File: src/rtl/tick_counter.sv
`default_nettype none
// +--------------------------------------------------------------------------+
// | Module   : tick_counter                                                  |
// | Brief    : Prescaled modulo up/down counter with tick and wrap strobes.  |
// |            Optional synchronous load enabled by TICK_COUNTER_LOAD_EN.    |
// | Revision : 1.0  initial release                                          |
// +--------------------------------------------------------------------------+
module tick_counter #(
    parameter int DIV     = 50_000_000,
    parameter int WIDTH   = 8,
    parameter int MODULUS = 256
) (
    input  logic             clk,
    input  logic             rst,
    input  logic             en,
    input  logic             dir,
`ifdef TICK_COUNTER_LOAD_EN
    input  logic             load,
    input  logic [WIDTH-1:0] load_val,
`endif
    output logic             tick,
    output logic [WIDTH-1:0] q,
    output logic             wrap
);

    localparam int PRE_W = (DIV > 1) ? $clog2(DIV) : 1;

    localparam logic [PRE_W-1:0] c_pre_max = PRE_W'(DIV - 1);
    localparam logic [WIDTH-1:0] c_q_max   = WIDTH'(MODULUS - 1);

    logic [PRE_W-1:0] r_pre;
    logic [WIDTH-1:0] r_q;
    logic             r_tick;
    logic             r_wrap;

    logic             w_step;
    logic             w_load;
    logic [WIDTH-1:0] w_load_q;
    logic [WIDTH-1:0] w_q_next;
    logic             w_wrap_next;

`ifdef TICK_COUNTER_LOAD_EN
    // Out-of-range load values saturate to the top count state.
    assign w_load   = load;
    assign w_load_q = (load_val > c_q_max) ? c_q_max : load_val;
`else
    assign w_load   = 1'b0;
    assign w_load_q = '0;
`endif

    assign w_step = en && (r_pre == c_pre_max);

    always_comb begin
        w_q_next    = r_q;
        w_wrap_next = 1'b0;
        if (!dir) begin
            if (r_q == c_q_max) begin
                w_q_next    = '0;
                w_wrap_next = 1'b1;
            end else begin
                w_q_next = r_q + 1'b1;
            end
        end else begin
            if (r_q == '0) begin
                w_q_next    = c_q_max;
                w_wrap_next = 1'b1;
            end else begin
                w_q_next = r_q - 1'b1;
            end
        end
    end

    always_ff @(posedge clk) begin
        if (rst) begin
            r_pre  <= '0;
            r_q    <= '0;
            r_tick <= 1'b0;
            r_wrap <= 1'b0;
        end else if (w_load) begin
            r_pre  <= '0;
            r_q    <= w_load_q;
            r_tick <= 1'b0;
            r_wrap <= 1'b0;
        end else if (w_step) begin
            r_pre  <= '0;
            r_q    <= w_q_next;
            r_tick <= 1'b1;
            r_wrap <= w_wrap_next;
        end else begin
            if (en) begin
                r_pre <= r_pre + 1'b1;
            end
            r_tick <= 1'b0;
            r_wrap <= 1'b0;
        end
    end

    assign tick = r_tick;
    assign q    = r_q;
    assign wrap = r_wrap;

endmodule
`default_nettype wire
File: config.mk
export PLATFORM = ihp-sg13g2
export DESIGN_NAME = tick_counter
export DESIGN_NICKNAME = d
export VERILOG_FILES = /design/src/rtl/tick_counter.sv
export SDC_FILE = /design/constraint.sdc
export NUM_CORES = 1
export LEC_CHECK = 0
export BUFFER_PORTS_ARGS = -buffer_cell sg13g2_buf_4
export CORE_AREA = 18 18 103 106
export CTS_BUF_LIST = sg13g2_buf_4
export DETAILED_ROUTE_END_ITERATION = 8
export DIE_AREA = 0 0 121 124
export HOLD_SLACK_MARGIN = 0.06
export PLACE_DENSITY = 0.68
export SYNTH_ARGS = -nofsm -noshare
export SYNTH_HDL_FRONTEND = slang
export SYNTH_SLANG_ARGS = --single-unit
File: constraint.sdc
create_clock -name clk -period 1.41 [get_ports clk]
set_clock_uncertainty 0.05 [all_clocks]
set_input_delay 0.282 -clock clk [delete_from_list [all_inputs] [get_ports clk]]
set_output_delay 0.282 -clock clk [all_outputs]
set_load 0.1 [all_outputs]
==> flow_metrics.py, run 1 <==
metrics = {
    "timing": {
        "drv_slew": 0,
        "post-route-period-util": 0.918,
        "fin_tns_setup_ns": 0,
        "rsz0062_at_grt": "false",
        "slew_headroom": 0.908,
        "finalHoldViolCount": 0,
        "setup_viol": 0,
        "max_freq_mhz": 772,
        "setup_slack_ns": 0.115,
        "fanout_violations": 0,
        "worst_slew_pin_slew_ns": 0.232,
        "timing.final.crit_period_ns": 1.29,
        "holdWs_ns": 0.168,
    },
    "logic_synthesis": {
        "synth_area_um2": 3480,
        "synth_cell_types": 32,
        "yosysTopAreaCell": "dfrbpq_1",
        "ys_warn_count": 1,
        "synth_seq_cells": 36,
        "syn_area_per_cell_um2": 17.3,
        "postSynthCellCount": 201,
        "synthTopCellsByArea": "dfrbpq_1, nor2_1, xor2_1",
        "netlist.area_leader.share": 0.507,
        "seq_area_frac_synth": 0.507,
    },
    "floorplan": {
        "die_y_um": 124,
        "num_rows": 23,
        "core-area_um2": 7340,
        "io_pins": 14,
        "dieArea_um2": 15000,
        "n_tap_cell": 0,
        "die_w_um": 121,
        "start_util": 0.474,
    },
    "critical_path": {
        "worst_ep_required_time_ns": 1.46,
        "crit_slowest_cell": "or4_1",
        "cp_max_fo": 5,
        "crit_path_end_kind": "register",
        "crit_chain": "or4_1, nor4_2, nand4_1, or3_1, a21oi_1",
        "arrival_ns": 1.34,
        "cpPeakStageDelay_ns": 0.23,
        "crit_type": "register to register",
        "start_kind": "register",
    },
    "min_path": {
        "hp-class": "primary input to register",
    },
    "finish": {
        "drive_gt1_frac": 0.127,
        "layout.nets": 277,
        "post-route-util": 0.572,
        "syn_to_final_growth_pct": 20.8,
        "num_antenna_cells": 0,
        "final_cell_count_no_fill": 275,
    },
    "global_route": {
        "grt_pass1_vias": 1469,
        "grt_max_degree": 9,
        "grt_first_pass_wirelength_um": 8680,
        "antenna_found_initial": 0,
        "grt_use_total": 0.0532,
        "grt_overflow": 0,
    },
    "detailed_routing": {
        "ant_nets": 0,
        "vias_per_cell": 5.32,
        "finalWirelength_um": 5170,
        "vias": 1464,
        "highest_layer": "Metal4",
        "drt_iter0_markers": 80,
        "wl_metal2_um": 2960,
        "drtPass1Iterations": 4,
        "drc_errors": 0,
        "metal4_length_um": 128,
        "routedWlPerCell_um": 18.8,
        "wl_metal3_um": 2080,
    },
    "clock_tree": {
        "clkTransAtPathRegs_ns": 0.04,
        "clock_path_buffers": 2,
        "clock_latency_ns": 0.22,
        "htreeDepth": 3,
        "root_buffer": "buf_4",
        "clock-sinks": 36,
        "cts_tree": "done",
        "numCtsBuffers": 9,
    },
    "place": {
        "dpl.cell_count": 261,
        "io_buffers": 13,
        "place_congestion": 0.436,
        "dp_slack_ns": 0.0309,
        "dp_hpwl_um": 3810,
    },
    "power": {
        "powerDensity_nw_per_um2": 458,
        "ir_drop_uv": 3550,
        "p_leak_nw": 215,
    },
    "run_status": {
        "status": "completed",
    },
    "run": {
        "drv_cap": 0,
    },
}
## synthesized netlist by cell type
master,n
a221oi_1,1
or4_1,1
nor3_1,3
a21oi_1,9
buf_1,2
a21o_1,1
o21ai_1,5
xor2_1,15
nand2_2,1
nand2_1,8
and4_1,3
inv_1,5
nor2_1,38
dfrbpq_1,36
buf_4,1
nand2b_1,4
nand3_1,9
or2_1,4
nand4_1,11
buf_8,2
nor4_1,5
nor4_2,3
tiehi,1
nand3b_1,1
xnor2_1,12
and2_1,6
a22oi_1,2
or3_1,5
mux2_1,1
and3_1,1
nor2b_1,4
nand2b_2,1
## per-layer routing
layer   global-route usage  vias up
Metal5                   0        -
Metal4                   0        0
Metal3              0.0794       16
Metal2               0.139      619
Metal1                   -      829
## sequential cells by signal (all words and copies together), names as in the netlist
name,flops
r_pre,26
q,8
tick,1
wrap,1
## layout make-up
class | instances | area [um^2]
Fill cell | 401 | 3140
Sequential cell | 36 | 1770
Multi-Input combinational cell | 154 | 1610
Timing Repair Buffer | 31 | 385
Tie cell | 36 | 261
Clock buffer | 9 | 131
Inverter | 5 | 27.2
Clock inverter | 4 | 21.8
## repair_timing
action / in CTS / in global routing
setup endpoints to repair: 0 / 4
setup buffers: 0 / 1
resized for setup: 0 / 2
hold buffers: 0 / 0
## worst max-delay path, delay by kind of cell, from the launching register on
| family | cells | cell delay [ns] |
|---|---|---|
| AO/OA/AOI/OAI | 1 | 0.07 |
| AND/OR/NAND/NOR | 4 | 0.84 |
| flip-flops | 1 | 0.22 |
## cells by family after synthesis
| kind of cell | synth area share |
|---|---|
| flops | 0.507 |
| xor+xnor | 0.113 |
| compound gates | 0.0506 |
| simple gates | 0.293 |
| mux | 0.00522 |
| buf+inv | 0.0297 |
| other cells | 0.00209 |
## per-stage QoR
| step | total power [mW] | instance area, um^2 |
|---|---|---|
| 3_5_place_dp | 1.45 | 4030 |
| 6_report | 1.92 | 4200 |
| 2_1_floorplan | 1.44 | 3730 |
| 4_1_cts | 1.94 | 4180 |
| 3_3_place_gp | 1.45 | 4030 |
| 5_1_grt | 1.99 | 4200 |
## where the power goes
part           switching [mW]  internal (mW)  total, mW
Clock                   0.242          0.242      0.485
Combinational          0.0316         0.0193     0.0509
Sequential            0.00309           1.39       1.39
Total                   0.277           1.65       1.92
## worst paths after layout
| path | start | to | slack [ns] | cells past startpoint |
|---|---|---|---|---|
| hold reg to reg | r_pre[21] | r_pre[21] | 0.25 | 2 |
| setup reg to reg | r_pre[9] | q[5] | 0.12 | 5 |
| setup / recovery | r_pre[9] | q[5] | 0.12 | 5 |
| hold / removal | rst | q[4] | 0.17 | 2 |
## cells in the final DEF (no fill, tap or decap), types with 11 or more instances in the layout
cell type  synthesis  layout
buf_4              1      24
nand4_1           11      11
xnor2_1           12      12
dfrbpq_1          36      35
nor2_1            38      38
xor2_1            15      15
buf_1              2      12
tiehi              1      36
No activity file was read; power rests on OpenSTA's default activity.
==> inputs of run 2 (changes only) <==
CORE_AREA = 18 18 83 133   (was 18 18 103 106)
DIE_AREA = 0 0 101 151   (was 0 0 121 124)
REMOVE_ABC_BUFFERS = 1   (was default)
==> run 2 against run 1 <==
  * First-iteration DRC count increased by 1.3%
  * Flip-flop and latch count unchanged
  * Sequential share of layout area is 0.097 points lower
  * Combinational power is 4% lower
  * Total power shrank 0.56%
  * Setup slack better by 0.0039 ns
  * Largest cell class unchanged
  * Largest power group unchanged
==> flow_metrics.py, run 2 (synthesized netlist as in run 1, its figures left out) <==
metrics = {
    "global_route": {
        "grt_max_degree": 9,
        "grt_first_pass_wirelength_um": 9020,
        "antenna_found_initial": 0,
        "grt_pass1_vias": 1513,
        "grt_overflow": 0,
        "grt_use_total": 0.0550,
    },
    "run": {
        "drv_cap": 0,
    },
    "finish": {
        "largest_register_ff_count": 26,
        "drive_gt1_frac": 0.115,
        "layout_commonest_cell": "nor2_1",
        "post-route-util": 0.577,
        "num_antenna_cells": 0,
        "layout.nets": 280,
        "syn_to_final_growth_pct": 21.0,
        "post-route-cell-area_um2": 4210,
        "final_cell_mix": "nor2_1, dfrbpq_1, tiehi",
        "top_register": "r_pre",
        "final_cell_count_no_fill": 278,
    },
    "place": {
        "io_buffers": 13,
        "dp_slack_ns": -0.00639,
        "place_area_um2": 4030,
        "dp_hpwl_um": 4180,
        "place_congestion": 0.479,
        "dpl.cell_count": 262,
    },
    "detailed_routing": {
        "drt_iter0_markers": 81,
        "finalWirelength_um": 5290,
        "routedWlPerCell_um": 19.0,
        "ant_nets": 0,
        "drc_errors": 0,
        "vias": 1504,
        "vias_per_cell": 5.41,
        "drtPass1Iterations": 4,
    },
    "critical_path": {
        "worst_path_dominant_cell_family": "simple AND/OR/NAND/NOR gates",
        "r2r_start": "r_pre[15]",
        "crit_chain": "nand4_1, nor4_2, nand2_2, buf_1, o21ai_1, a21oi_1",
        "crit_type": "register to register",
        "cpPeakStageDelay_ns": 0.24,
        "cp_max_fo": 5,
        "cp_num_buf_inv": 1,
        "arrival_ns": 1.34,
        "cp-startpoint": "r_pre[15]",
        "worst_ep_required_time_ns": 1.46,
        "start_kind": "register",
        "crit_slowest_cell": "nand4_1",
        "crit_path_end_kind": "register",
    },
    "timing": {
        "finalHoldViolCount": 0,
        "fanout_violations": 0,
        "post-route-period-util": 0.916,
        "timing.final.crit_period_ns": 1.29,
        "worst_slew_pin_slew_ns": 0.244,
        "drv_slew": 0,
        "holdWs_ns": 0.159,
        "setup_viol": 0,
        "setup_slack_ns": 0.119,
        "max_freq_mhz": 775,
        "slew_headroom": 0.903,
        "rsz0062_at_grt": "false",
        "fin_tns_setup_ns": 0,
    },
    "floorplan": {
        "die_y_um": 151,
        "num_rows": 30,
        "start_util": 0.477,
        "die_w_um": 101,
        "io_pins": 14,
        "core-area_um2": 7290,
        "dieArea_um2": 15300,
        "n_tap_cell": 0,
    },
    "power": {
        "p_leak_nw": 210,
        "powerDensity_nw_per_um2": 455,
        "total_power_mw": 1.91,
        "ir_drop_uv": 2290,
    },
    "clock_tree": {
        "numCtsBuffers": 9,
        "clock_path_buffers": 2,
        "clock_latency_ns": 0.23,
        "htreeDepth": 3,
        "root_buffer": "buf_4",
        "cts.repair.resized": 0,
        "clkTransAtPathRegs_ns": 0.04,
        "cts_tree": "done",
        "clock-sinks": 36,
    },
    "min_path": {
        "hold_start": "rst",
        "hp-class": "primary input to register",
    },
    "run_status": {
        "status": "completed",
    },
}
-- run 2: final timing paths --
| path | endpoint | slack, ns | depth (start not counted) |
|---|---|---|---|
| worst max-delay path | q[6] | 0.12 | 6 |
| worst min-delay path | q[7] | 0.16 | 2 |
| worst max register to register | q[6] | 0.12 | 6 |
| worst min register to register | r_pre[21] | 0.25 | 2 |
-- run 2: area by class of cell --
cell class,instances,area (um^2)
Inverter,5,27.2
Tie cell,36,261
Fill cell,402,3090
Clock buffer,9,131
Sequential cell,36,1760
Multi-Input combinational cell,154,1600
Clock inverter,4,21.8
Timing Repair Buffer,34,399
-- run 2: repair_timing --
action,4_1_cts,5_1_grt
setup endpoints to repair,0,27
hold buffers,0,0
setup buffers,0,3
-- run 2: routing by layer --
layer | share of wire | GRT usage | vias to the layer above | routed length [um]
Metal1 | - | - | 834 | -
Metal2 | 0.63 | 0.172 | 646 | 3340
Metal3 | 0.35 | 0.0651 | 24 | 1860
Metal4 | 0.018 | 0.00134 | 0 | 94
Metal5 | 0 | 0 | - | 0
-- run 2: where the power goes --
group / switching [mW] / internal (mW) / total [mW]
Combinational: 0.0308 / 0.0183 / 0.0491
Sequential: 0.00309 / 1.39 / 1.39
Clock: 0.234 / 0.242 / 0.476
Total: 0.267 / 1.65 / 1.91
==> inputs of run 3 (changes only) <==
GPL_TIMING_DRIVEN = 0   (was default)
==> run 3 against run 2 <==
  * Maximum frequency fell by 2.8%
  * Die area did not move
  * Critical endpoint is now r_pre[20]
  * Sequential share of layout area rose by 0.17 points
  * Via count rose by 0.27%
==> flow_metrics.py, run 3 (synthesized netlist as in run 1, its figures left out) <==
metrics = {
    "run_status": {
        "status": "completed",
    },
    "timing": {
        "fin_tns_setup_ns": 0,
        "finalHoldViolCount": 0,
        "setup_viol": 0,
        "max_freq_mhz": 753,
        "worst_slew_pin_slew_ns": 0.264,
        "fanout_violations": 0,
        "setup_slack_ns": 0.0821,
        "drv_slew": 0,
        "rsz0062_at_grt": "false",
        "slew_headroom": 0.895,
        "timing.final.crit_period_ns": 1.33,
        "post-route-period-util": 0.942,
    },
    "place": {
        "place_congestion": 0.482,
        "dp_slack_ns": -0.770,
        "dpl.cell_count": 251,
        "io_buffers": 13,
        "dp_hpwl_um": 4190,
    },
    "finish": {
        "multi_input_area_um2": 1610,
        "final_cell_count_no_fill": 277,
        "seq_area_um2": 1770,
        "syn_to_final_growth_pct": 20.9,
        "largest_register_ff_count": 26,
        "drive_gt1_frac": 0.148,
        "layout_commonest_cell": "nor2_1",
        "num_antenna_cells": 0,
        "nFillCells": 405,
        "post-route-util": 0.576,
        "final_cell_mix": "nor2_1, tiehi, dfrbpq_1",
        "top_register": "r_pre",
        "layout.nets": 279,
    },
    "global_route": {
        "antenna_found_initial": 0,
        "grt_max_degree": 9,
        "grt_pass1_vias": 1502,
        "grt_first_pass_wirelength_um": 9320,
        "grt_overflow": 0,
        "grt_use_total": 0.0582,
    },
    "clock_tree": {
        "cts_tree": "done",
        "clkTransAtPathRegs_ns": 0.04,
        "clock_latency_ns": 0.22,
        "root_buffer": "buf_4",
        "numCtsBuffers": 9,
        "clock-sinks": 36,
        "htreeDepth": 3,
        "cts_hold_buf": 0,
        "clock_path_buffers": 2,
    },
    "detailed_routing": {
        "ant_nets": 0,
        "finalWirelength_um": 5660,
        "vias_per_cell": 5.44,
        "drtPass1Iterations": 4,
        "drt_iter0_markers": 57,
        "vias": 1508,
        "drc_errors": 0,
        "routedWlPerCell_um": 20.4,
    },
    "critical_path": {
        "crit_type": "register to register",
        "cp_max_fo": 8,
        "worst_ep_required_time_ns": 1.47,
        "crit_chain": "nand4_1, buf_2, buf_4, nor4_2, buf_4, buf_1, nor2b_1, xnor2_1, nor2_1",
        "cpPeakStageDelay_ns": 0.21,
        "worst_path_dominant_cell_family": "buffers and inverters",
        "crit_path_end_kind": "register",
        "path_common_cell": "buf_4",
        "start_kind": "register",
        "arrival_ns": 1.39,
        "crit_slowest_cell": "dfrbpq_2",
        "cp_num_buf_inv": 4,
    },
    "floorplan": {
        "dieArea_um2": 15300,
        "die_w_um": 101,
        "io_pins": 14,
        "die_y_um": 151,
        "num_rows": 30,
        "start_util": 0.477,
        "core-area_um2": 7290,
        "n_tap_cell": 0,
    },
    "power": {
        "powerDensity_nw_per_um2": 456,
        "p_leak_nw": 208,
        "ir_drop_uv": 2340,
    },
    "run": {
        "drv_cap": 0,
    },
    "min_path": {
        "hp-class": "primary input to register",
    },
}
[run 3: cell types whose count changed in the layout (fill, tap and decap cells not counted), sizes merged]
| cell | previous run | this run |
|---|---|---|
| buf | 43 | 42 |
[run 3: area by class of cell]
class / instances / area share
repair buffers: 33 / 0.0902
flip-flops and latches: 36 / 0.421
clock inverters: 4 / 0.00518
inverters: 5 / 0.00647
tie cells: 36 / 0.0621
clock buffers: 9 / 0.0311
multi-input cells: 154 / 0.384
[run 3: metrics by stage]
step	area (um^2)	hold slack, ns	power [mW]
2_1_floorplan	3660	0.215	1.43
3_3_place_gp	3840	0.235	1.45
3_5_place_dp	3900	0.236	1.45
4_1_cts	4140	0.189	1.93
5_1_grt	4200	0.178	1.98
6_report	4200	0.198	1.92
[run 3: path summary, 6_finish.rpt]
kind | startpoint | to | slack (ns) | cells past startpoint
min reg2reg | r_pre[21] | r_pre[21] | 0.25 | 2
min | en | r_pre[0] | 0.20 | 3
max reg2reg | r_pre[0] | r_pre[20] | 0.08 | 9
max | r_pre[0] | r_pre[20] | 0.08 | 9
[run 3: power by group]
group,switching [mW],internal (mW)
clock network,0.237,0.242
registers,0.00323,1.39
logic,0.0314,0.0168
[run 3: worst register-to-register path, stage by stage, from the launching register on]
cell,delay [ns]
dfrbpq_2,0.21
nand4_1,0.10
buf_2,0.11
buf_4,0.10
nor4_2,0.16
buf_4,0.16
buf_1,0.08
nor2b_1,0.11
xnor2_1,0.10
nor2_1,0.04
[run 3: per-layer routing]
metal / up-vias / GRT usage / wire, um
Metal2: 655 / 0.189 / 3610
Metal5: - / 0 / 0
Metal4: 0 / 0 / 135
Metal1: 837 / - / -
Metal3: 16 / 0.0651 / 1910
[run 3: timing repair]
item                       in CTS  in global routing
pin swaps                       6                  7
setup endpoints to repair      34                 26
resized for setup               7                  8
setup buffers                  10                  4
